This run uses the ASAP7 PDK with modified .lib files. The gates' delay, capacitance and power values were changed, so the results differ from those of the original ASAP7. The other PDK files (.lef, .gds, wire RC) are unchanged.

File: config.mk
export PLATFORM = asap7
export DESIGN_NAME = ex_stage
export DESIGN_NICKNAME = d
export VERILOG_FILES = /design/src/rtl/ex_stage.sv
export SDC_FILE = /design/constraint.sdc
export NUM_CORES = 1
export LEC_CHECK = 0
export BUFFER_PORTS_ARGS = -buffer_cell BUFx4_ASAP7_75t_R
export CELL_PAD_IN_SITES_DETAIL_PLACEMENT = 1
export CELL_PAD_IN_SITES_GLOBAL_PLACEMENT = 1
export CORE_MARGIN = 2
export CORE_UTILIZATION = 43
export CORNER = TC
export DETAILED_ROUTE_END_ITERATION = 7
export HOLD_SLACK_MARGIN = 5.0
export PLACE_DENSITY_LB_ADDON = 0.1
export RECOVER_POWER = 25
export SYNTH_ARGS = -nofsm -noshare
export SYNTH_HDL_FRONTEND = slang
export SYNTH_SLANG_ARGS = --single-unit
export TC_NLDM_LIB_FILES = /design/modified/asap7sc7p5t_AO_RVT_TT_nldm_211120.lib /design/modified/asap7sc7p5t_INVBUF_RVT_TT_nldm_220122.lib /design/modified/asap7sc7p5t_OA_RVT_TT_nldm_211120.lib /design/modified/asap7sc7p5t_SIMPLE_RVT_TT_nldm_211120.lib /design/modified/asap7sc7p5t_SEQ_RVT_TT_nldm_220123.lib
File: constraint.sdc
# times in ps, capacitances in fF
create_clock -name clock -period 532 [get_ports clock]
set_input_delay 79.8 -clock clock [delete_from_list [all_inputs] [get_ports clock]]
set_output_delay 79.8 -clock clock [all_outputs]
set_load 1 [all_outputs]
File: src/rtl/ex_stage.sv
// Execute stage: drives the combinational ALU, resolves bne/blt and registers the X/M latch.
// Optional macro EX_OVF_EXCEPTION_EN enables overflow-exception rewriting into RSTATUS_REG.

module alu (
    input  logic [31:0] i_operand_a,
    input  logic [31:0] i_operand_b,
    input  logic [4:0]  i_opcode,
    input  logic [4:0]  i_shamt,
    output logic [31:0] o_result,
    output logic        o_not_equal,
    output logic        o_less_than,
    output logic        o_overflow
);
    always_comb begin
        o_result   = '0;
        o_overflow = 1'b0;
        case (i_opcode)
            5'd0: begin
                o_result   = i_operand_a + i_operand_b;
                o_overflow = (i_operand_a[31] == i_operand_b[31]) && (o_result[31] != i_operand_a[31]);
            end
            5'd1: begin
                o_result   = i_operand_a - i_operand_b;
                o_overflow = (i_operand_a[31] != i_operand_b[31]) && (o_result[31] != i_operand_a[31]);
            end
            5'd2:    o_result = i_operand_a & i_operand_b;
            5'd3:    o_result = i_operand_a | i_operand_b;
            5'd4:    o_result = i_operand_a << i_shamt;
            5'd5:    o_result = $signed(i_operand_a) >>> i_shamt;
            default: o_result = '0;
        endcase
    end

    assign o_not_equal = (i_operand_a != i_operand_b);
    assign o_less_than = ($signed(i_operand_a) < $signed(i_operand_b));
endmodule

module ex_stage #(
    parameter int unsigned RSTATUS_REG = 30
) (
    input  logic        clock,
    input  logic        reset,
    input  logic        in_valid,
    output logic        in_ready,
    input  logic [2:0]  in_kind,
    input  logic [4:0]  in_aluop,
    input  logic [4:0]  in_shamt,
    input  logic [4:0]  in_rd,
    input  logic [31:0] in_a,
    input  logic [31:0] in_b,
    input  logic [31:0] in_imm,
    input  logic [31:0] in_pc,
    input  logic        in_flush,
    output logic        out_valid,
    input  logic        out_ready,
    output logic [31:0] out_result,
    output logic [4:0]  out_rd,
    output logic        out_wen,
    output logic        out_exc,
    output logic        out_br_taken,
    output logic [31:0] out_br_target
);
`ifdef EX_OVF_EXCEPTION_EN
    localparam bit OVF_EN = 1'b1;
`else
    localparam bit OVF_EN = 1'b0;
`endif

    typedef enum logic [2:0] {
        KIND_ALU  = 3'd0,
        KIND_ADDI = 3'd1,
        KIND_BNE  = 3'd2,
        KIND_BLT  = 3'd3
    } kind_t;

    logic [4:0]  w_aluop;
    logic [31:0] w_alu_b;
    logic [31:0] w_alu_result;
    logic        w_not_equal;
    logic        w_less_than;
    logic        w_alu_ovf;

    logic [31:0] w_result;
    logic [4:0]  w_rd;
    logic        w_wen;
    logic        w_exc;
    logic        w_taken;
    logic        w_ovf_chk;
    logic [31:0] w_ovf_code;
    logic [31:0] w_target;
    logic        w_accept;

    logic        r_valid;
    logic [31:0] r_result;
    logic [4:0]  r_rd;
    logic        r_wen;
    logic        r_exc;
    logic        r_taken;
    logic [31:0] r_target;

    always_comb begin
        w_aluop = in_aluop;
        w_alu_b = in_b;
        case (kind_t'(in_kind))
            KIND_ADDI: begin
                w_aluop = 5'd0;
                w_alu_b = in_imm;
            end
            KIND_BNE, KIND_BLT: w_aluop = 5'd1;
            default: ;
        endcase
    end

    alu u_alu (
        .i_operand_a (in_a),
        .i_operand_b (w_alu_b),
        .i_opcode    (w_aluop),
        .i_shamt     (in_shamt),
        .o_result    (w_alu_result),
        .o_not_equal (w_not_equal),
        .o_less_than (w_less_than),
        .o_overflow  (w_alu_ovf)
    );

    assign w_target = in_pc + 32'd1 + in_imm;

    always_comb begin
        w_result   = w_alu_result;
        w_rd       = in_rd;
        w_wen      = (in_rd != '0);
        w_exc      = 1'b0;
        w_taken    = 1'b0;
        w_ovf_chk  = 1'b0;
        w_ovf_code = 32'd1;
        case (kind_t'(in_kind))
            KIND_ALU: begin
                if (in_aluop > 5'd5) begin
                    w_result = '0;
                    w_wen    = 1'b0;
                end else if (in_aluop == 5'd0 || in_aluop == 5'd1) begin
                    w_ovf_chk  = 1'b1;
                    w_ovf_code = (in_aluop == 5'd0) ? 32'd1 : 32'd3;
                end
            end
            KIND_ADDI: begin
                w_ovf_chk  = 1'b1;
                w_ovf_code = 32'd2;
            end
            KIND_BNE: begin
                w_rd    = '0;
                w_wen   = 1'b0;
                w_taken = w_not_equal;
            end
            KIND_BLT: begin
                w_rd    = '0;
                w_wen   = 1'b0;
                w_taken = w_less_than;
            end
            default: w_result = in_a;
        endcase
        // Exception rewrite redirects the write to the status register with a cause code.
        if (OVF_EN && w_ovf_chk && w_alu_ovf) begin
            w_result = w_ovf_code;
            w_rd     = 5'(RSTATUS_REG);
            w_wen    = 1'b1;
            w_exc    = 1'b1;
        end
    end

    assign in_ready = !r_valid || out_ready;
    assign w_accept = in_valid && in_ready && !in_flush;

    always_ff @(posedge clock or posedge reset) begin
        if (reset) begin
            r_valid  <= 1'b0;
            r_result <= '0;
            r_rd     <= '0;
            r_wen    <= 1'b0;
            r_exc    <= 1'b0;
            r_taken  <= 1'b0;
            r_target <= '0;
        end else if (in_flush) begin
            r_valid <= 1'b0;
        end else if (w_accept) begin
            r_valid  <= 1'b1;
            r_result <= w_result;
            r_rd     <= w_rd;
            r_wen    <= w_wen;
            r_exc    <= w_exc;
            r_taken  <= w_taken;
            r_target <= w_target;
        end else if (out_ready) begin
            r_valid <= 1'b0;
        end
    end

    assign out_valid     = r_valid;
    assign out_result    = r_result;
    assign out_rd        = r_rd;
    assign out_wen       = r_wen;
    assign out_exc       = r_exc;
    assign out_br_taken  = r_taken;
    assign out_br_target = r_target;
endmodule

File: asap7_excerpts/config.mk
# From asap7/config.mk (excerpt)
# A value set with ?= is a default, which the design's own settings replace.
export DONT_USE_CELLS          = *x1p*_ASAP7* *xp*_ASAP7*
export DONT_USE_CELLS          += SDF* ICG*
export IO_PLACER_H             ?= M4
export IO_PLACER_V             ?= M5
export MIN_ROUTING_LAYER       ?= M2
export MIN_CLK_ROUTING_LAYER   ?= M4
export MAX_ROUTING_LAYER       ?= M7
File: asap7_excerpts/tech.lef
# From asap7/lef/asap7_tech_1x_201209.lef (excerpt)
LAYER M2
  TYPE ROUTING ;
  DIRECTION HORIZONTAL ;
  WIDTH 0.018 ;
  PITCH 0.045 0.036 ;
END M2
LAYER M3
  TYPE ROUTING ;
  DIRECTION VERTICAL ;
  PITCH 0.036 ;
  WIDTH 0.018 ;
END M3
LAYER M4
  TYPE ROUTING ;
  DIRECTION HORIZONTAL ;
  PITCH 0.048 ;
  WIDTH 0.024 ;
END M4
LAYER M5
  TYPE ROUTING ;
  DIRECTION VERTICAL ;
  PITCH 0.048 ;
  WIDTH 0.024 ;
END M5
LAYER M6
  TYPE ROUTING ;
  DIRECTION HORIZONTAL ;
  PITCH 0.064 ;
  WIDTH 0.032 ;
END M6
LAYER M7
  TYPE ROUTING ;
  DIRECTION VERTICAL ;
  PITCH 0.064 ;
  WIDTH 0.032 ;
  TYPE ROUTING ;
  DIRECTION VERTICAL ;
END M7
# From asap7/lef/asap7sc7p5t_28_R_1x_220121a.lef (excerpt)
SITE asap7sc7p5t
  CLASS CORE ;
  SIZE 0.054 BY 0.270 ;
END asap7sc7p5t
File: asap7_excerpts/setRC.tcl
# From asap7/setRC.tcl (excerpt)
# Resistance in kohm and capacitance in fF, per um of wire. Final timing uses extracted values instead.
set_layer_rc -layer M2 -resistance 4.62311E-02 -capacitance 1.84542E-01
set_layer_rc -layer M3 -resistance 3.63251E-02 -capacitance 1.53955E-01
set_layer_rc -layer M4 -resistance 2.03083E-02 -capacitance 1.89434E-01
set_layer_rc -layer M5 -resistance 1.93005E-02 -capacitance 1.71593E-01
set_layer_rc -layer M6 -resistance 1.18619E-02 -capacitance 1.76146E-01
set_layer_rc -layer M7 -resistance 1.25311E-02 -capacitance 1.47030E-01
set_wire_rc -signal -resistance 3.23151E-02 -capacitance 1.73323E-01
set_wire_rc -clock -resistance 5.13971E-02 -capacitance 1.44549E-01
File: asap7_excerpts/modified/cells.lib
/* modified .lib (not the original values) */
/* Excerpt of the modified library that the flow read. It holds, for a selection of cell families,
   the type with the most total area after synthesis of the first run. It also covers part of the
   worst setup path after synthesis of the first run. Delay tables are given for some arcs of that
   path, cut to the rows and columns near its slews and loads. Of an arc's conditions, only those
   that set its delay on the path are kept. The other tables are samples, cut to their first index
   points. All files have the units and conditions of the first. Other cells, attributes and tables
   are omitted. */
/* /design/modified/asap7sc7p5t_AO_RVT_TT_nldm_211120.lib (modified) */
library (asap7sc7p5t_AO_RVT_TT_nldm_211120) {
  delay_model : table_lookup;
  capacitive_load_unit (1,ff);
  leakage_power_unit : "1pW";
  time_unit : "1ps";
  voltage_unit : "1V";
  nom_voltage : 0.7;
  lu_table_template (delay_template_7x7_x1) {
    variable_1 : input_net_transition;
    variable_2 : total_output_net_capacitance;
  }
  power_lut_template (power_template_7x7_x1) {
    variable_1 : input_transition_time;
    variable_2 : total_output_net_capacitance;
  }
  cell (AO21x1_ASAP7_75t_R) {
    area : 0.08748;
    leakage_power () {
      value : 93.4264;
    }
    pin (Y) {
      direction : output;
      function : "(A1 * A2) + (B)";
      max_capacitance : 46.08;
      timing () {
        related_pin : "B";
        timing_sense : positive_unate;
        timing_type : combinational;
        when : "(!A1 * A2)";
        cell_fall (delay_template_7x7_x1) {
          index_1 ("5, 10, 20");
          index_2 ("0.72, 1.44, 2.88");
          values ( \
            "23.0991, 26.4859, 32.332", \
            "24.4848, 27.872, 33.7145", \
            "27.3253, 30.6899, 36.5421" \
          );
        }
      }
      internal_power () {
        related_pin : "B";
        when : "(!A1 * !A2)";
        rise_power (power_template_7x7_x1) {
          index_1 ("5, 10");
          index_2 ("0.72, 1.44, 2.88");
          values ( \
            "0.0555896, 0.0578193, 0.0596448", \
            "0.0533016, 0.0554053, 0.0572979" \
          );
        }
      }
    }
    pin (A1) {
      direction : input;
      capacitance : 0.578266;
    }
    pin (A2) {
      direction : input;
      capacitance : 0.592821;
    }
    pin (B) {
      direction : input;
      capacitance : 0.593566;
    }
  }
}
/* /design/modified/asap7sc7p5t_INVBUF_RVT_TT_nldm_220122.lib (modified) */
library (asap7sc7p5t_INVBUF_RVT_TT_nldm_211120) {
  lu_table_template (delay_template_7x7_x1) {
    variable_1 : input_net_transition;
    variable_2 : total_output_net_capacitance;
  }
  cell (BUFx2_ASAP7_75t_R) {
    area : 0.0729;
    leakage_power () {
      value : 76.3986;
    }
    pin (Y) {
      direction : output;
      function : "A";
      max_capacitance : 92.16;
    }
    pin (A) {
      direction : input;
      capacitance : 0.544965;
    }
  }
  cell (BUFx3_ASAP7_75t_R) {
    area : 0.08748;
    pin (Y) {
      direction : output;
      function : "A";
      max_capacitance : 92.16;
      timing () {
        related_pin : "A";
        timing_sense : positive_unate;
        timing_type : combinational;
        cell_fall (delay_template_7x7_x1) {
          index_1 ("5, 10, 20");
          index_2 ("5.76, 11.52");
          values ( \
            "15.3853, 19.9073", \
            "16.54, 21.0774", \
            "19.0215, 23.4437" \
          );
        }
      }
    }
    pin (A) {
      direction : input;
      capacitance : 0.642182;
    }
  }
  cell (INVx1_ASAP7_75t_R) {
    area : 0.04374;
    leakage_power () {
      value : 24.0446;
    }
    pin (Y) {
      direction : output;
      function : "!A";
      max_capacitance : 46.08;
      timing () {
        related_pin : "A";
        timing_sense : negative_unate;
        timing_type : combinational;
        cell_fall (delay_template_7x7_x1) {
          index_1 ("20, 40, 80");
          index_2 ("0.72, 1.44");
          values ( \
            "10.6114, 14.043", \
            "13.9325, 18.7137", \
            "18.2254, 24.9038" \
          );
        }
      }
    }
    pin (A) {
      direction : input;
      capacitance : 0.719116;
    }
  }
}
/* /design/modified/asap7sc7p5t_OA_RVT_TT_nldm_211120.lib (modified) */
library (asap7sc7p5t_OA_RVT_TT_nldm_211120) {
  lu_table_template (delay_template_7x7_x1) {
    variable_1 : input_net_transition;
    variable_2 : total_output_net_capacitance;
  }
  power_lut_template (power_template_7x7_x1) {
    variable_1 : input_transition_time;
    variable_2 : total_output_net_capacitance;
  }
  cell (OA21x2_ASAP7_75t_R) {
    area : 0.10206;
    leakage_power () {
      value : 101.359;
    }
    pin (Y) {
      direction : output;
      function : "(A1 * B) + (A2 * B)";
      max_capacitance : 92.16;
      timing () {
        related_pin : "A1";
        timing_sense : positive_unate;
        timing_type : combinational;
        cell_fall (delay_template_7x7_x1) {
          index_1 ("10, 20");
          index_2 ("1.44, 2.88, 5.76");
          values ( \
            "21.3493, 24.3046, 29.1874", \
            "23.4943, 26.4461, 31.3319" \
          );
        }
      }
      internal_power () {
        related_pin : "B";
        when : "(!A1 * A2)";
        rise_power (power_template_7x7_x1) {
          index_1 ("5, 10");
          index_2 ("1.44, 2.88");
          values ( \
            "0.101263, 0.106156", \
            "0.0991041, 0.10385" \
          );
        }
      }
    }
    pin (A1) {
      direction : input;
      capacitance : 0.626793;
    }
    pin (A2) {
      direction : input;
      capacitance : 0.660927;
    }
    pin (B) {
      direction : input;
      capacitance : 0.647099;
    }
  }
}
/* /design/modified/asap7sc7p5t_SIMPLE_RVT_TT_nldm_211120.lib (modified) */
library (asap7sc7p5t_SIMPLE_RVT_TT_nldm_211120) {
  lu_table_template (delay_template_7x7_x1) {
    variable_1 : input_net_transition;
    variable_2 : total_output_net_capacitance;
  }
  cell (AND2x2_ASAP7_75t_R) {
    area : 0.08748;
    leakage_power () {
      value : 89.8716;
    }
    pin (Y) {
      direction : output;
      function : "(A * B)";
      max_capacitance : 92.16;
    }
    pin (A) {
      direction : input;
      capacitance : 0.628324;
    }
    pin (B) {
      direction : input;
      capacitance : 0.684219;
    }
  }
  cell (AND3x2_ASAP7_75t_R) {
    area : 0.10206;
    pin (Y) {
      direction : output;
      function : "(A * B * C)";
      max_capacitance : 92.16;
      timing () {
        related_pin : "B";
        timing_sense : positive_unate;
        timing_type : combinational;
        cell_fall (delay_template_7x7_x1) {
          index_1 ("5, 10, 20");
          index_2 ("1.44, 2.88, 5.76");
          values ( \
            "16.2771, 19.0961, 24.0003", \
            "18.0931, 20.8082, 25.7195", \
            "21.5332, 24.3294, 29.2512" \
          );
        }
      }
    }
    pin (A) {
      direction : input;
      capacitance : 0.767595;
    }
    pin (B) {
      direction : input;
      capacitance : 0.716047;
    }
    pin (C) {
      direction : input;
      capacitance : 0.759348;
    }
  }
  cell (FAx1_ASAP7_75t_R) {
    area : 0.20412;
    pin (CON) {
      direction : output;
      function : "(!A * !B) + (!A * !CI) + (!B * !CI)";
      max_capacitance : 46.08;
      timing () {
        related_pin : "B";
        timing_sense : negative_unate;
        timing_type : combinational;
        when : "(!A * CI)";
        cell_rise (delay_template_7x7_x1) {
          index_1 ("20, 40");
          index_2 ("1.44, 2.88");
          values ( \
            "27.3312, 37.3873", \
            "32.9022, 42.9598" \
          );
        }
      }
    }
    pin (SN) {
      direction : output;
      function : "(A * B * !CI) + (A * !B * CI) + (!A * B * CI) + (!A * !B * !CI)";
      max_capacitance : 46.08;
    }
    pin (A) {
      direction : input;
      capacitance : 2.24716;
    }
    pin (B) {
      direction : input;
      capacitance : 2.45595;
    }
    pin (CI) {
      direction : input;
      capacitance : 1.83819;
    }
  }
  cell (MAJx2_ASAP7_75t_R) {
    area : 0.13122;
    leakage_power () {
      value : 82.5892;
    }
    pin (Y) {
      direction : output;
      function : "(A * B) + (A * C) + (B * C)";
      max_capacitance : 92.16;
    }
    pin (A) {
      direction : input;
      capacitance : 0.73507;
    }
    pin (B) {
      direction : input;
      capacitance : 1.38708;
    }
    pin (C) {
      direction : input;
      capacitance : 1.17958;
    }
  }
  cell (NAND2x1_ASAP7_75t_R) {
    area : 0.08748;
    leakage_power () {
      value : 38.3189;
    }
    pin (Y) {
      direction : output;
      function : "(!A) + (!B)";
      max_capacitance : 46.08;
      timing () {
        related_pin : "A";
        timing_sense : negative_unate;
        timing_type : combinational;
        cell_rise (delay_template_7x7_x1) {
          index_1 ("5, 10");
          index_2 ("0.72, 1.44");
          values ( \
            "7.1602, 9.2055", \
            "8.34382, 10.4563" \
          );
        }
      }
    }
    pin (A) {
      direction : input;
      capacitance : 1.30704;
    }
    pin (B) {
      direction : input;
      capacitance : 1.30724;
    }
  }
  cell (NOR2x1_ASAP7_75t_R) {
    area : 0.08748;
    leakage_power () {
      value : 51.6996;
    }
    pin (Y) {
      direction : output;
      function : "(!A * !B)";
      max_capacitance : 46.08;
      timing () {
        related_pin : "A";
        timing_sense : negative_unate;
        timing_type : combinational;
        cell_rise (delay_template_7x7_x1) {
          index_1 ("5, 10, 20");
          index_2 ("0.72, 1.44, 2.88");
          values ( \
            "7.88173, 10.2644, 14.9582", \
            "9.15863, 11.5601, 16.2783", \
            "11.186, 13.8582, 18.6017" \
          );
        }
      }
    }
    pin (A) {
      direction : input;
      capacitance : 0.901224;
    }
    pin (B) {
      direction : input;
      capacitance : 0.915462;
    }
  }
  cell (OR3x1_ASAP7_75t_R) {
    area : 0.08748;
    leakage_power () {
      value : 43.4661;
    }
    pin (Y) {
      direction : output;
      function : "(A) + (B) + (C)";
      max_capacitance : 46.08;
    }
    pin (A) {
      direction : input;
      capacitance : 0.798537;
    }
    pin (B) {
      direction : input;
      capacitance : 0.746634;
    }
    pin (C) {
      direction : input;
      capacitance : 0.74702;
    }
  }
  cell (OR3x2_ASAP7_75t_R) {
    area : 0.10206;
    pin (Y) {
      direction : output;
      function : "(A) + (B) + (C)";
      max_capacitance : 92.16;
      timing () {
        related_pin : "A";
        timing_sense : positive_unate;
        timing_type : combinational;
        cell_fall (delay_template_7x7_x1) {
          index_1 ("10, 20");
          index_2 ("5.76, 11.52");
          values ( \
            "29.8368, 37.2304", \
            "31.576, 38.9844" \
          );
        }
      }
    }
    pin (A) {
      direction : input;
      capacitance : 0.798471;
    }
    pin (B) {
      direction : input;
      capacitance : 0.744001;
    }
    pin (C) {
      direction : input;
      capacitance : 0.783635;
    }
  }
  cell (TIEHIx1_ASAP7_75t_R) {
    area : 0.04374;
    leakage_power () {
      value : 0.692698;
    }
    pin (H) {
      direction : output;
      function : "1";
    }
  }
  cell (XNOR2x2_ASAP7_75t_R) {
    area : 0.16038;
    leakage_power () {
      value : 137.191;
    }
    pin (Y) {
      direction : output;
      function : "(A * B) + (!A * !B)";
      max_capacitance : 92.16;
      timing () {
        related_pin : "B";
        timing_sense : negative_unate;
        timing_type : combinational;
        when : "!A";
        cell_rise (delay_template_7x7_x1) {
          index_1 ("5, 10, 20");
          index_2 ("1.44, 2.88");
          values ( \
            "18.3306, 20.4772", \
            "19.3293, 21.4616", \
            "21.2694, 23.4178" \
          );
        }
      }
    }
    pin (A) {
      direction : input;
      capacitance : 1.11855;
    }
    pin (B) {
      direction : input;
      capacitance : 1.0814;
    }
  }
}
/* /design/modified/asap7sc7p5t_SEQ_RVT_TT_nldm_220123.lib (modified) */
library (asap7sc7p5t_SEQ_RVT_TT_nldm_220123) {
  lu_table_template (delay_template_7x7) {
    variable_1 : input_net_transition;
    variable_2 : total_output_net_capacitance;
  }
  power_lut_template (passive_power_template_7x1) {
    variable_1 : input_transition_time;
  }
  cell (DFFASRHQNx1_ASAP7_75t_R) {
    area : 0.37908;
    leakage_power () {
      value : 109.651;
    }
    pin (QN) {
      direction : output;
      function : "IQN";
      max_capacitance : 46.08;
      timing () {
        related_pin : "CLK";
        timing_sense : non_unate;
        timing_type : rising_edge;
        cell_rise (delay_template_7x7) {
          index_1 ("5, 10");
          index_2 ("0.72, 1.44, 2.88");
          values ( \
            "52.3117, 57.6021, 66.3016", \
            "54.0709, 59.3595, 68.065" \
          );
        }
      }
    }
    pin (CLK) {
      direction : input;
      capacitance : 0.421238;
      internal_power () {
        when : "(!D * !RESETN * !SETN * !QN)";
        rise_power (passive_power_template_7x1) {
          index_1 ("5, 10");
          values ( \
            "0.18157, 0.179593" \
          );
        }
      }
    }
    pin (D) {
      direction : input;
      capacitance : 0.511128;
    }
    pin (RESETN) {
      direction : input;
      capacitance : 0.673209;
    }
    pin (SETN) {
      direction : input;
      capacitance : 0.9823;
    }
    ff (IQN,IQNN) {
      clear : "!SETN";
      clocked_on : "CLK";
      next_state : "!D";
      preset : "!RESETN";
    }
  }
}
The following results are with the modified .lib, not the original.
# == After elaboration in Yosys (flattened, before gate mapping) ==
# Index checks and enable logic that the tools add are counted.
# W data, S select, Z words.
# totals
register_bits,72
inputBits,151
word_cells,50
# op_classes
n_addsub,4
magnitude_cmp,2
n_eq_ne,9
shift,2
muxes,12
bitwise,3
reduce_logical,12
# op_table
operator,count
$pmux W32 S6,1
$add A32 B32 Y32,2
$mux W32,2
$pmux W32 S2,1
$add A32 B1 Y32 const B,1
$and A32 B32 Y32,1
$lt A32 B32 Y1,1
$ne A32 B32 Y1,1
$or A32 B32 Y32,1
$shl A32 B5 Y32,1
$sshr A32 B5 Y32,1
$sub A32 B32 Y32,1
$eq A5 B2 Y1 const B,2
$eq A5 B3 Y1 const B,2
$pmux W5 S2,1
$eq A3 B2 Y1 const B,2
$eq A5 B1 Y1 const B,1
$gt A5 B3 Y1 const B,1
$logic_not A5 Y1,1
$mux W5,1
$reduce_bool A5 Y1,1
$mux W1,4
$pmux W1 S2,2
$eq A3 B1 Y1 const B,1
other kinds (9),11

# == Depth between registers and ports, before layout ==
# Gate-level depths: netlist of the first run.
# depth
word_depth,7
mapped_depth,18

# == Modules after synthesis ==
# Synthesis of the first run repeated with hierarchy kept, for this count alone.
# hier_totals
cells_unflattened,2115
hier_area_um2,234.986
# modules_own_cells
module,instances,cells_per_inst,area_each_um2
alu,1,1384,141.630
ex_stage,1,731,93.356

# == Worst setup path after synthesis of the first run ==
# Ideal clock, no wire load.
# synth_path
path_type,input -> register
startpoint,input port in_kind[2]
endpoint,"register r_result[28], in the netlist out_result[28]"
arrival_time_ps,513.1
required_ps,510.1
slack_ps,-3.0
cell_stages,16
n_path_buf,2
cell_sequence,BUFx3 -> OR3x2 -> BUFx2 -> AND3x1 -> AO21x1 -> FAx1 -> INVx1 -> OA33x2 -> AO32x2 -> OA31x2 -> AO211x2 -> AND3x2 -> OA21x2 -> XNOR2x2 -> AO221x1 -> AO221x2
# synth_between
elab_chain_cells,7
word_cells_on_any_way,21
classes_between,add/sub: 2; eq/ne: 8; mux: 5; bitwise: 2; reduce/logical: 4
# synth_rtl
item,line,rtl
start: declaration,45,"input logic [2:0] in_kind,"
branches (longest 6 deep; another with $sub A32 B32 Y32),--,
$pmux W32 S2 (*),135,case (kind_t'(in_kind))
end signal: assignment,186,r_result <= w_result;
end: declaration,94,logic [31:0] r_result;
# Mark *: on every way between the ends.
# A chain may end at the register's enable or synchronous reset.

# == Worst setup path in the final report of the first run ==
# Ends and elaborated chain as after synthesis.

# == Use of the excerpt's cells after synthesis of the first run ==
# synth_cells_by_type
cell,count,total_area_um2
DFFASRHQNx1,72,27.294
AO21x1,242,21.170
OA21x2,145,14.799
MAJx2,112,14.697
NAND2x1,148,12.947
AND2x2,143,12.510
BUFx2,146,10.643
XNOR2x2,66,10.585
INVx1,181,7.917
OR3x1,69,6.036
NOR2x1,65,5.686
BUFx3,18,1.575
FAx1,3,0.612
OR3x2,3,0.306
AND3x2,2,0.204
TIEHIx1,1,0.044
types not in the excerpt (40),752,97.555
total,2168,244.580

# == Cell delays on the worst setup path before layout of the first run ==
# Ideal clock, no wire load.
# synth_launch
path_type,input -> register
input_arrival_ps,79.8
# synth_arcs
cell,arc,edges,input_transition_ps,load_fF,cell_delay_ps,t_out_ps
BUFx3,A to Y,fall to fall,0.0,7.23,15.4,95.2
OR3x2,A to Y,fall to fall,14.1,5.93,30.8,125.9
BUFx2,A to Y,fall to fall,20.0,7.66,24.0,149.9
AND3x1,C to Y,fall to fall,20.4,0.59,19.3,169.2
AO21x1,B to Y,fall to fall,8.0,2.46,31.5,200.7
FAx1,B to CON,fall to rise,23.3,2.60,36.4,237.0
INVx1,A to Y,rise to fall,58.4,0.58,14.8,251.9
OA33x2,A1 to Y,fall to fall,17.0,0.48,34.5,286.4
AO32x2,A3 to Y,fall to fall,11.4,2.66,46.9,333.3
OA31x2,A1 to Y,fall to fall,21.0,5.21,30.6,363.9
AO211x2,A2 to Y,fall to fall,21.8,1.96,32.2,396.1
AND3x2,B to Y,fall to fall,14.0,2.21,20.9,417.0
OA21x2,A1 to Y,fall to fall,11.1,0.96,20.6,437.6
XNOR2x2,B to Y,fall to rise,8.3,0.45,17.5,455.1
AO221x1,A2 to Y,rise to rise,5.5,0.50,27.9,483.0
AO221x2,B2 to Y,rise to rise,13.1,0.51,30.1,513.1
# synth_capture
arrival_time_ps,513.1
required_ps,510.1
slack_ps,-3.0

The following results are with the modified .lib, not the original.
==> results of run 1 <==
==> metal layers <==
metal	vias up	routed length (µm)	track usage (%)
M7	-	0	0
M6	0	3	0
M1	8285	-	-
M2	13316	3264	30.88
M5	2	438	3.931
M4	252	1136	4.299
M3	1787	4505	28.37
==> flip-flops by register name (all words and copies together), names as in the netlist <==
register / cells
out_br_target: 32
out_br_taken: 1
out_rd: 5
out_valid: 1
out_wen: 1
out_result: 32
==> synth_stat cells (3+ instances only) <==
cell and count:
AO21x1_ASAP7_75t_R 242, INVx1_ASAP7_75t_R 181, NAND2x1_ASAP7_75t_R 148, BUFx2_ASAP7_75t_R 146
OA21x2_ASAP7_75t_R 145, AND2x2_ASAP7_75t_R 143, MAJx2_ASAP7_75t_R 112, OA211x2_ASAP7_75t_R 106
AND3x1_ASAP7_75t_R 73, DFFASRHQNx1_ASAP7_75t_R 72, OR3x1_ASAP7_75t_R 69, XNOR2x2_ASAP7_75t_R 66
NOR2x1_ASAP7_75t_R 65, OR2x2_ASAP7_75t_R 63, XOR2x2_ASAP7_75t_R 60, AND4x1_ASAP7_75t_R 56
AO221x1_ASAP7_75t_R 52, AOI21x1_ASAP7_75t_R 49, AO31x2_ASAP7_75t_R 37, OAI21x1_ASAP7_75t_R 33
OR4x1_ASAP7_75t_R 29, OR5x1_ASAP7_75t_R 26, OA31x2_ASAP7_75t_R 22, AOI211x1_ASAP7_75t_R 18
BUFx3_ASAP7_75t_R 18, AO32x1_ASAP7_75t_R 17, AOI22x1_ASAP7_75t_R 14, AND4x2_ASAP7_75t_R 11
AO21x2_ASAP7_75t_R 11, OA222x2_ASAP7_75t_R 11, OA22x2_ASAP7_75t_R 8, NOR3x1_ASAP7_75t_R 7
AO211x2_ASAP7_75t_R 6, AND5x1_ASAP7_75t_R 5, BUFx4f_ASAP7_75t_R 5, BUFx12f_ASAP7_75t_R 4
XNOR2x1_ASAP7_75t_R 4, AO22x1_ASAP7_75t_R 3, BUFx6f_ASAP7_75t_R 3, FAx1_ASAP7_75t_R 3
INVx2_ASAP7_75t_R 3, OAI22x1_ASAP7_75t_R 3, OR3x2_ASAP7_75t_R 3
==> power by group <==
part	total, mW	switching (mW)	internal [mW]
clock network	0.173	0.0745	0.0982
logic	0.677	0.406	0.271
registers	0.142	0.0184	0.124
total	0.992	0.499	0.493
==> logic make-up after synthesis <==
kind of cell,after synthesis
compound gates,783
simple gates,703
buf+inv,363
xor+xnor,130
fa+ha+maj,115
flops,72
other cells,2
==> final cells by class <==
class | count | area (µm²)
fillers | 4060 | 283.0
multi-input cells | 1731 | 194.5
repair buffers | 338 | 33.68
flip-flops and latches | 72 | 27.29
inverters | 187 | 8.442
well taps | 174 | 5.074
tie cells | 73 | 3.193
clock buffers | 12 | 2.654
clock inverters | 4 | 0.3353
==> how the worst min path moves through the flow <==
stage                                     from                         end  slack [ps]  depth (start not counted)
finish              out_result[13]$_DFFE_PP0P_  out_result[13]$_DFFE_PP0P_          60                          1
global placement     out_result[9]$_DFFE_PP0P_   out_result[9]$_DFFE_PP0P_          60                          1
detailed placement  out_result[13]$_DFFE_PP0P_  out_result[13]$_DFFE_PP0P_          60                          1
floorplan           out_result[12]$_DFFE_PP0P_  out_result[12]$_DFFE_PP0P_          58                          1
global route                          in_valid       out_valid$_DFFE_PP0P_          60                          2
CTS                                   in_valid       out_valid$_DFFE_PP0P_          59                          2
==> layout by cell type, fill, tap and decap left out, types with 37 or more instances in the layout <==
master / instances
OA21x2_ASAP7_75t_R: 145
OR3x1_ASAP7_75t_R: 69
INVx1_ASAP7_75t_R: 180
AO31x2_ASAP7_75t_R: 37
TIEHIx1_ASAP7_75t_R: 72
AND2x2_ASAP7_75t_R: 143
NAND2x1_ASAP7_75t_R: 148
AO21x1_ASAP7_75t_R: 241
NOR2x1_ASAP7_75t_R: 65
AO221x1_ASAP7_75t_R: 52
AND4x1_ASAP7_75t_R: 56
AND3x1_ASAP7_75t_R: 73
OR2x2_ASAP7_75t_R: 63
MAJx2_ASAP7_75t_R: 112
BUFx3_ASAP7_75t_R: 101
XOR2x2_ASAP7_75t_R: 60
DFFASRHQNx1_ASAP7_75t_R: 72
XNOR2x2_ASAP7_75t_R: 66
OA211x2_ASAP7_75t_R: 106
BUFx4_ASAP7_75t_R: 223
AOI21x1_ASAP7_75t_R: 49
==> through the flow <==
| step | util (%) | area [µm²] |
|---|---|---|
| floorplan | - | 247.7 |
| global placement | 48.78 | 272.3 |
| detailed placement | 48.78 | 272.3 |
| CTS | 49.32 | 275.3 |
| global route | 49.30 | 275.2 |
| finish | 49.30 | 275.2 |
==> results.txt, run 1 <==
The flow ran to the end, but the final reports show violations. The checks that failed: slew limit. The achievable frequency is 2065 MHz, and the post-cts hold buffer count is 0. The wire length after detailed routing was 9.348 mm; the cell count after synthesis was 2,168. The detail route stage leaves a number of antenna-violating nets equal to 0.

Buffers placed on the I/O ports in this run total 223. The tightest hold path in the finished design has a slack of 60.14 ps. Of the post-synthesis cell area, the dominant cell type holds 11.16%. After the flow finishes, the layout carries non-filler instances totaling 2,591.

Cell taking the most area after synthesis: DFFASRHQNx1_ASAP7_75t_R. First-pass GRT wire length: 13.17 mm. The worst register-to-register path has a depth of 8.

The worst pin sits at a relative slew slack of -8.915%. Setup slack on the worst reg-to-reg path comes out at 227 ps. For this configuration, the core starts out at a cell density of 43.82%. Actual slew at the worst max-slew pin: 348.5 ps.

The overall die width was 27.85 µm. At the worst endpoint, the required time is 566 ps. The worst path meets setup with 47.67 ps of slack. For this block, the initial DRC count from the detailed router was 598.

In the final timing run, aggregate negative setup slack is 0 ps. Entering global routing, the biggest net connects 90 pins. The global routing usage summed across all routing layers came out at 13.91%.

The fraction of synthesized cell area in xor and xnor cells came out at 8.548%. After detailed routing, the number of remaining DRC violations is 0. Kind of end point of the critical path: a flop.

Arithmetic-cell share of the synthesized area counting full adders, half adders and majority gates: 6.259%. The post-route clock skew came out at 1.556 ps. In the routed layout, each cell is associated on average with a via count of 9.125. Traced cell by cell, the critical path runs through BUFx4 -> INVx5 -> BUFx10 -> AO31x2 -> AO21x2 -> AND4x1 -> AND3x1 -> AO221x1 -> AO221x1 -> AO21x1 -> XNOR2x2 -> AO221x1 -> AO221x2.

STA classifies the critical path startpoint as an input pin. After Yosys synthesis, and, or, nand and nor cells account for 26.47% of the synthesized area. Summing the areas of all compound-gate instances in the mapped netlist gives 38.24% of the synthesized area.

Summed over all layers, the global routing overflow is 0. The synthesized area per cell was 0.1128 µm². For the cell row count, the log shows 87. The final hold violation count was 0; the net count reported at finish was 2,566.

The tools report the capturing element of the worst setup path as out_result[28]$_DFFE_PP0P_. The cell that appears most often on the critical path is AO221x1_ASAP7_75t_R. Later-pin clock latency in the skew report: 40 ps. In this run the clock root is driven by a BUFx8_ASAP7_75t_R. Summed over all nets, the half-perimeter wirelength after detailed placement is 7.596 mm. The run gives 72 as the number of clock sinks. 225 I/O pins were placed. The worst hold path belongs to the class reg -> reg. The worst setup path startpoint was in_kind[2]. Max-cap violations in this run came to 0. The area growth from synthesis to layout is 12.51%. The die covers 775.6 µm². Of the synthesized area, sequential elements account for 11.16%.

The number of global-route vias before repair is 20,537, and the core outline area is 558.1 µm². The number of vias after detailed routing came out at 23,642. For this design the static power due to leakage is 124.2 nW. The logs give 0 for the buffer count from post-CTS setup fixing and 518 ps for the endpoint arrival time on the critical path. The number of slew-limit violations in the final report was 39.

TritonCTS buffer count: 9. In this run, synthesis produced a sequential element count of 72. The share of cells above drive strength 1 is 48.57%, and the total power consumption of the routed design is 991.6 µW. Together, buffers and inverters on the worst path number 3. The number of buffers on the longest clock path was 2; the length of the first detailed-routing pass in iterations was 4. Among all flip-flop cells after synthesis, the most frequent one is DFFASRHQNx1_ASAP7_75t_R. The count of warnings emitted by yosys is 1.

Setup repair after global routing left no endpoint under its margin. For the count of endpoints failing setup in the final report, the log shows 0. The startpoint of the most critical register-to-register path is out_valid$_DFFE_PP0P_. The largest family of logic cells by synthesized area is compound AO/OA/AOI/OAI gates.

By startpoint and endpoint, the worst setup path is classified as in -> reg. Summing every instance area after synthesis gives 244.6 µm². Cell type of the slowest stage on the worst timing path: AND4x1_ASAP7_75t_R. In the synthesized netlist the async set-or-reset flop fraction comes to 100.0%.

Including well taps, the total number of placed cells is 2,575. The endpoint identified for the worst register-to-register timing path is out_result[26]$_DFFE_PP0P_. TritonCTS built the clock tree. Cell family contributing the most delay on the critical path: compound AO/OA/AOI/OAI gates. The H-tree depth reported by CTS was 3. In the post-synthesis netlist, the biggest area contributors are DFFASRHQNx1_ASAP7_75t_R (11%), AO21x1_ASAP7_75t_R (8.7%), OA21x2_ASAP7_75t_R (6.1%). The worst-case IR drop observed on VDD is 1.542 mV. Power density over cell area: 3604 nW/µm². After detailed routing, the average wire length per cell comes to 3.608 µm. Along the worst path, the maximum fanout reaches 46.

The largest incremental delay on the critical path came out at 45 ps. The weighted congestion at the end of routability-driven global placement was 0.6715; the vertical extent of the die was 27.85 µm. The repair_antennas step left the layout with diodes totalling 0. Synthesis instantiated 56 different standard cells from the library.

For the number of cells upsized or downsized after cts, the log shows 0. The worst path needs 484.3 ps of the cycle, external delays included. Counting buffers and inverters, the worst setup path is 13 cells deep. The ratio of final minimum period to clock period was 91.04%. Timing analysis after detailed placement gives a worst setup slack of 10.58 ps.

Clock-pin slew was measured on the worst setup and hold paths at 12 ps.
Power figures use the tool's default switching activity.
==> run 2: changes to the inputs <==
--- a/config.mk
+++ b/config.mk
@@ -13,3 +13,5 @@
 export CORNER = TC
+export CTS_BUF_LIST = BUFx8_ASAP7_75t_R
 export DETAILED_ROUTE_END_ITERATION = 7
+export GPL_ROUTABILITY_DRIVEN = 0
 export HOLD_SLACK_MARGIN = 5.0
--- a/constraint.sdc
+++ b/constraint.sdc
@@ -4,2 +4,2 @@
 set_output_delay 79.8 -clock clock [all_outputs]
-set_load 1 [all_outputs]
+set_load 2 [all_outputs]
The following results are with the modified .lib, not the original.
==> results.txt, run 2 (synthesis gave the netlist of run 1 again) <==
The kind of end point of the critical path was a flop. Number of vias after detailed routing: 23,685 (+0.18%). For the first-pass GRT wire length, the log shows 13.17 mm (about the same). The largest fanout on the critical path is 46 (unchanged), and the buffer count from post-CTS setup fixing is 0 (unchanged). The full die area was 775.6 µm² (unchanged); the part of the total power dissipated in sequential elements was 14.7% (+0.4 points). The tools report the register-to-register path setup slack as 226 ps (about the same). The number of violations reported at the end of detailed-routing iteration 0 came out at 697 (+17%). The overall die width was 27.85 µm (unchanged). The TritonCTS buffer count is 9 (unchanged). The later-pin clock latency in the skew report was 39 ps (about the same). The post-layout utilization of the core came out at 49.15% (-0.15 points). The checks that failed: slew limit. The power density over cell area was 3521 nW/µm² (-2.3%).

The wire length after detailed routing came out at 9.350 mm (about the same). TritonCTS built the clock tree. The library cell used most frequently in the layout, excluding fill and tap cells, is AO21x1_ASAP7_75t_R. The number of maximum-capacitance violations came out at 0 (unchanged). The logs give 194.5 µm² (unchanged) for the multi-input logic area and 1.107 mm (-2.6%) for the M4 routed wirelength. The clock slew seen by the registers of the worst setup and hold paths is 12 ps (about the same), and the count of unresolved DRC violations after routing is 0 (unchanged). The largest individual stage delay along the critical path comes from the cell AND2x2_ASAP7_75t_R.

The shortest period the worst path allows works out to 504.0 ps (+19.64 ps). The proportion of power drawn by combinational gates is 71.5% (+3.3 points), and the number of diodes added for antenna fixing is 0 (unchanged). The pin count of the biggest net entering global routing came out at 90 (unchanged). The switching power is 512.6 µW (+2.7%), and the average detailed-routed wire length per instance is 3.609 µm (about the same). The ratio of final minimum period to clock period came out at 94.73% (+3.7 points).

STA classifies the critical path startpoint as an input pin. The count of endpoints failing setup in the final report is 0 (unchanged). The run gives 4.523 mm (+0.40%) as the wire length on M3.

The internal power of the cells was 453.1 µW (-8.0%). Setup repair after global routing left no endpoint under its margin. The number of nets still failing antenna checks after routing was 0 (unchanged). The run finished, with violations left. The top cell types in the final layout, fill and taps aside, are AO21x1_ASAP7_75t_R (241), BUFx4_ASAP7_75t_R (223), INVx1_ASAP7_75t_R (180). The wire length on M2 was 3.293 mm (+0.89%).

The leakage power total is 123.4 nW (-0.69%). Setup TNS: 0 ps (unchanged). The vertical extent of the die works out to 27.85 µm (unchanged). The data required time at the worst endpoint was 554 ps (-12 ps). The number of vias per cell works out to 9.141 (+0.18%).

The net switching share of the total power was 53.07% (+2.8 points); the synthesis-to-layout area growth was 12.16%. The logs give 10.58 ps (unchanged) for the minimum setup slack after placement and 1984 MHz (-3.9%) for the achievable frequency. The global routing usage summed across all routing layers is 13.91% (about the same). The tools report the final hold violation count as 0 (unchanged). The normalized max-slew margin is -8.945% (-0.030 points). The net count reported at finish is 2,566 (unchanged), and the post-route standard cell area excluding fillers is 274.3 µm² (-0.31%). In this run the top signal layer used is M6. The peak supply drop came out at 1.549 mV (+0.51%). The cell family contributing the most delay on the critical path is simple AND/OR/NAND/NOR gates.

The critical path goes through BUFx4 -> INVx5 -> BUFx10 -> AND2x2 -> AO21x2 -> BUFx6f -> NOR2x1 -> BUFx3 -> AND3x1 -> OR4x1 -> AO211x2 -> AO221x1. The worst hold-check path type was reg -> reg. The run gives 13.8% (-3.6 points) as the share of total power in the clock network.

The initial cell density of the core was 43.82% (unchanged). The number of slew-limit violations in the final report is 39 (unchanged), and the share of cells above drive strength 1 is 48.57% (unchanged). The endpoint arrival time on the critical path was 526 ps (+7 ps). The post-route clock skew is 1.448 ps (-0.1082 ps), and the actual slew at the worst max-slew pin is 348.6 ps (+0.09517 ps). The number of global-route vias before repair was 20,536 (-0.0049%); the number of non-filler instances in the completed layout was 2,591 (unchanged). For the number of cells upsized or downsized after cts, the log shows 0 (unchanged). The run gives 72 (unchanged) as the number of clock sinks. The cell row count came out at 87 (unchanged). The buffer type at the clock tree root is BUFx8_ASAP7_75t_R.

The number of buffers on the longest clock path came out at 2 (unchanged). Path type of the worst setup path: in -> reg. The run gives 225 (unchanged) as the boundary pin count. The run gives 272.3 µm² (unchanged) as the placed standard-cell area. The global-route congestion overflow total is 0 (unchanged), and the H-tree depth reported by CTS is 3 (unchanged). The count of buffer and inverter cells on the critical path works out to 5 (+2). The post-cts hold buffer count is 0 (unchanged).

The run gives 2,575 (unchanged) as the number of placed instances, taps included. The run gives 4,059 (-0.025%) as the number of fill cells. The number of input and output port buffers inserted works out to 223 (unchanged). The tools report the length of the first detailed-routing pass in iterations as 4 (unchanged). The register cell area after layout was 27.29 µm² (unchanged); the core outline area was 558.1 µm² (unchanged). The largest incremental delay on the critical path came out at 53 ps (+8 ps).

The worst setup slack after layout is 28.03 ps (-19.64 ps), and the detailed placer's ending HPWL is 7.596 mm (unchanged).
[run 2: cell type report]
cell class	instances	share of cell area, %
tie	73	1.164
clock inverter	7	0.2073
tap	174	1.850
clock buffer	9	0.5740
sequential	72	9.950
timing repair buffer	338	12.28
multi-input combinational	1731	70.90
inverter	187	3.077
[run 2: through the flow]
step	power [mW]	hold slack, ps
global route	0.9987	60.29
floorplan	0.6375	58.14
CTS	0.9622	59.78
finish	0.9658	60.19
detailed placement	0.8261	60.11
global placement	0.8218	60.17
[run 2: worst register-to-register path, delay by kind of cell (launching register included)]
kind	cells	stage delay, ps
DFF	1	61
buffers and inverters	1	25
and+or+nand+nor	3	73
AOI/OAI and AO/OA	4	142
[run 2: path summary, 6_finish.rpt]
check                                                endpoint                       start  cells after the start
worst max-delay path               out_result[31]$_DFFE_PP0P_                  in_kind[2]                     12
worst min-delay path               out_result[13]$_DFFE_PP0P_  out_result[13]$_DFFE_PP0P_                      1
worst max register to register     out_result[26]$_DFFE_PP0P_       out_valid$_DFFE_PP0P_                      8
worst min register to register     out_result[13]$_DFFE_PP0P_  out_result[13]$_DFFE_PP0P_                      1
max in group asynchronous           out_result[0]$_DFFE_PP0P_                       reset                      3
min in group asynchronous       out_br_target[19]$_DFFE_PP0P_                       reset                      2
[run 2: routing by layer]
| layer | vias up | global-route usage (%) |
|---|---|---|
| M7 | - | 0 |
| M2 | 13338 | 30.87 |
| M5 | 2 | 3.695 |
| M6 | 0 | 0 |
| M3 | 1789 | 28.54 |
| M4 | 272 | 4.289 |
| M1 | 8284 | - |
[run 2: power by group through the flow]
stage	Combinational, mW	Clock [mW]	Sequential [mW]
4_1_cts	0.685	0.135	0.142
3_5_place_dp	0.682	0	0.144
5_1_grt	0.714	0.140	0.144
2_1_floorplan	0.495	0	0.142
3_3_place_gp	0.678	0	0.144
6_report	0.690	0.133	0.142
==> run 3: changes to the inputs <==
- ABC_AREA: unset -> 1
- CORE_UTILIZATION: 43 -> 42
The following results are with the modified .lib, not the original.
==> results.txt, run 3 <==
The actual slew at the worst max-slew pin is 286.1 ps (-62.48 ps). The pin count of the biggest net entering global routing was 110 (+22%); the average detailed-routed wire length per instance was 3.271 µm (-9.4%). The number of flip-flops and latches in the synthesized netlist is 72 (unchanged), and the number of clock sinks is 72 (unchanged). The post-synthesis sequential area ratio was 10.70% (-0.46 points); the later-pin clock latency in the skew report was 41 ps (about the same).

The most common cell after layout, fill and taps aside is NAND2x1_ASAP7_75t_R. The global-route congestion overflow total came out at 0 (unchanged). The run gives 820.6 µm² (+5.8%) as the full die area.

The flow ran to the end, and the final reports show no timing, DRC or antenna violations. The run gives 4,411 (+8.7%) as the number of fill cells. The worst hold slack was 56.89 ps (-3.308 ps). The normalized max-slew margin came out at 10.58% (+20 points). The TritonCTS buffer count is 9 (unchanged). The post-cts hold buffer count was 0 (unchanged).

The run gives 1.254 mV (-19%) as the peak supply drop. By area the synthesized netlist is led by NAND2x1_ASAP7_75t_R (13%), OAI21x1_ASAP7_75t_R (12%), NOR2x1_ASAP7_75t_R (12%). Boundary pin count: 225 (unchanged).

Achievable frequency: 2254 MHz (+14%). CTS placed an instance of BUFx8_ASAP7_75t_R at the clock tree root. The length of the first detailed-routing pass in iterations is 4 (unchanged), and the buffer count from post-CTS setup fixing is 0 (unchanged). Data required time at the worst endpoint: 550 ps (-3 ps). The vertical extent of the die is 28.65 µm (+2.9%), and the final hold violation count is 0 (unchanged). The area fraction of the dominant cell type after synthesis is 13.27% (+2.1 points). The count of unresolved DRC violations after routing is 0 (unchanged), and the cell row count is 90 (+3.4%). The cell count after synthesis was 2,435 (+12%). The setup path with the least slack is of type in -> reg. The number of slew-limit violations in the final report is 0 (-100%), and the post-synthesis async set-or-reset flop share is 100.0% (unchanged). STA classifies the critical path endpoint as a flop. The number of buffers on the longest clock path came out at 2 (unchanged). The number of violations reported at the end of detailed-routing iteration 0 was 353 (-49%); the number of diodes added for antenna fixing was 0 (unchanged). The synthesis-to-layout area growth is 10.65%, and the number of vias after detailed routing is 22,532 (-4.9%). The logs give 13.08 mm (-0.66%) for the first-pass GRT wire length and 8.031 mm (+5.7%) for the detailed placer's ending HPWL.

The post-synthesis instance area is 255.1 µm² (+4.3%), and the minimum setup slack after placement is 46.69 ps (+36.11 ps). The wire length after detailed routing was 9.276 mm (-0.79%). The tools report the multi-input logic area as 205.1 µm² (+5.4%).

In the post-synthesis netlist, the cell with the most instances is NAND2x1_ASAP7_75t_R. The share of cells above drive strength 1 was 31.17% (-17 points); the power density over cell area was 3594 nW/µm² (+2.1%). Net count reported at finish: 2,805 (+9.3%).

The clock slew seen by the registers of the worst setup and hold paths was 14 ps (+2 ps). The worst hold path belongs to the class reg -> reg. The kind of start point of the critical path was an input pin. The H-tree depth reported by CTS was 3 (unchanged); the number of maximum-capacitance violations was 0 (unchanged).

The initial cell density of the core is 42.73% (-1.1 points). Counting instances in the post-synthesis netlist gives the leading cell types as NAND2x1_ASAP7_75t_R (387), NOR2x1_ASAP7_75t_R (341), INVx1_ASAP7_75t_R (276). The setup TNS was 0 ps (unchanged). The logs give 27.29 µm² (unchanged) for the register cell area after layout and 13.13% (-0.78 points) for the global routing usage summed across all routing layers. The distinct cell type count of the synthesized netlist was 41 (-27%); the synthesized area per cell was 0.1048 µm² (-7.1%). The leakage power total was 117.6 nW (-4.7%). The count of warnings emitted by yosys came out at 1 (unchanged).

The most used flip-flop cell after synthesis is DFFASRHQNx1_ASAP7_75t_R. TritonCTS built the clock tree. The largest fanout on the critical path came out at 28 (-39%). The logs give 462 ps (-63 ps) for the endpoint arrival time on the critical path and 597.1 µm² (+7.0%) for the core outline area.

The shortest period the worst path allows was 443.7 ps (-60.24 ps). The run gives 88.26 ps (+60.24 ps) as the worst setup slack after layout. The library cells used most frequently in the layout, excluding fill and tap cells, are NAND2x1_ASAP7_75t_R (387), NOR2x1_ASAP7_75t_R (341), OAI21x1_ASAP7_75t_R (272). Setup repair after global routing left no endpoint under its margin. The overall die width came out at 28.65 µm (+2.9%). Post-route clock skew: 3.982 ps (+2.534 ps). The number of vias per cell is 7.945 (-13%). The number of input and output port buffers inserted was 223 (unchanged); the number of global-route vias before repair was 20,586 (+0.24%). The ratio of final minimum period to clock period is 83.41% (-11 points).

NAND2x1_ASAP7_75t_R takes more of the synthesized area than any other cell. The run gives 0 (unchanged) as the number of nets still failing antenna checks after routing. The number of cells upsized or downsized after cts is 0 (unchanged). The count of endpoints failing setup in the final report was 0 (unchanged).
run 3: cell types whose count changed in the layout (fill, tap and decap cells not counted), sizes merged, moves of 98 or more:
cell,before,now
OA211,106,8
AO21,253,121
OAI21,33,272
NAND2,148,402
NOR2,65,358
INV,194,307
run 3: cell type report:
cell class,instances,share of cell area [%]
Clock buffer,9,0.5578
Tap cell,180,1.859
Timing Repair Buffer,252,9.121
Clock inverter,7,0.1704
Sequential cell,72,9.668
Multi-Input combinational cell,1943,72.65
Tie cell,73,1.131
Inverter,300,4.845
run 3: logic make-up after synthesis:
| logic type | synth area share [%] |
|---|---|
| AND/OR/NAND/NOR | 37.00 |
| flip-flops | 10.70 |
| other | 0.03429 |
| AO/OA/AOI/OAI | 32.53 |
| adder cells (fa/ha/maj) | 2.040 |
| XOR/XNOR | 8.812 |
| buffers and inverters | 8.881 |
run 3: routing by layer:
layer  vias up  global-route usage [%]  wire [µm]
M7           -                       0          0
M1        8235                       -          -
M5           8                   4.220        468
M2       12599                   29.91       3444
M3        1463                   25.13       4212
M4         225                   4.888       1147
M6           2                       0          3
run 3: path summary, 6_finish.rpt:
check,startpoint,to,slack (ps),cells after the start
max,in_kind[2],out_result[24]$_DFFE_PP0P_,88,20
max reg2reg,out_valid$_DFFE_PP0P_,out_rd[4]$_DFFE_PP0P_,233,5
min in group asynchronous,reset,out_result[21]$_DFFE_PP0P_,114,2
min reg2reg,out_br_target[0]$_DFFE_PP0P_,out_br_target[0]$_DFFE_PP0P_,57,1
min,out_br_target[0]$_DFFE_PP0P_,out_br_target[0]$_DFFE_PP0P_,57,1
max in group asynchronous,reset,out_br_target[25]$_DFFE_PP0P_,264,3
run 3: where the power goes:
part / switching (mW) / internal, mW / leakage, nW
Combinational: 0.501 / 0.244 / 111
Sequential: 0.0181 / 0.124 / 4.82
Clock: 0.0710 / 0.0572 / 1.43
run 3: metrics by stage:
stage	total power [mW]	util [%]	cell area [µm²]	instances
detailed placement	0.8852	46.95	280.3	2820
global route	1.057	47.28	282.3	2836
finish	1.015	47.28	282.3	2836
global placement	0.8795	46.95	280.3	2820
CTS	1.017	47.30	282.4	2836
floorplan	0.7028	-	258.2	2506
run 3: worst max-delay path, stage by stage:
cell and delay [ps]:
BUFx4_ASAP7_75t_R 23, INVx3_ASAP7_75t_R 14, NAND2x2_ASAP7_75t_R 10, BUFx3_ASAP7_75t_R 37
OAI21x1_ASAP7_75t_R 18, NAND2x1_ASAP7_75t_R 24, INVx2_ASAP7_75t_R 25, FAx1_ASAP7_75t_R 23
INVx1_ASAP7_75t_R 20, NOR2x1_ASAP7_75t_R 16, OAI21x1_ASAP7_75t_R 23, NOR2x2_ASAP7_75t_R 17
NOR2x1_ASAP7_75t_R 17, INVx1_ASAP7_75t_R 23, NAND2x1_ASAP7_75t_R 11, NAND3x1_ASAP7_75t_R 15
XOR2x2_ASAP7_75t_R 19, OAI21x1_ASAP7_75t_R 11, OAI21x1_ASAP7_75t_R 11, AOI21x1_ASAP7_75t_R 14
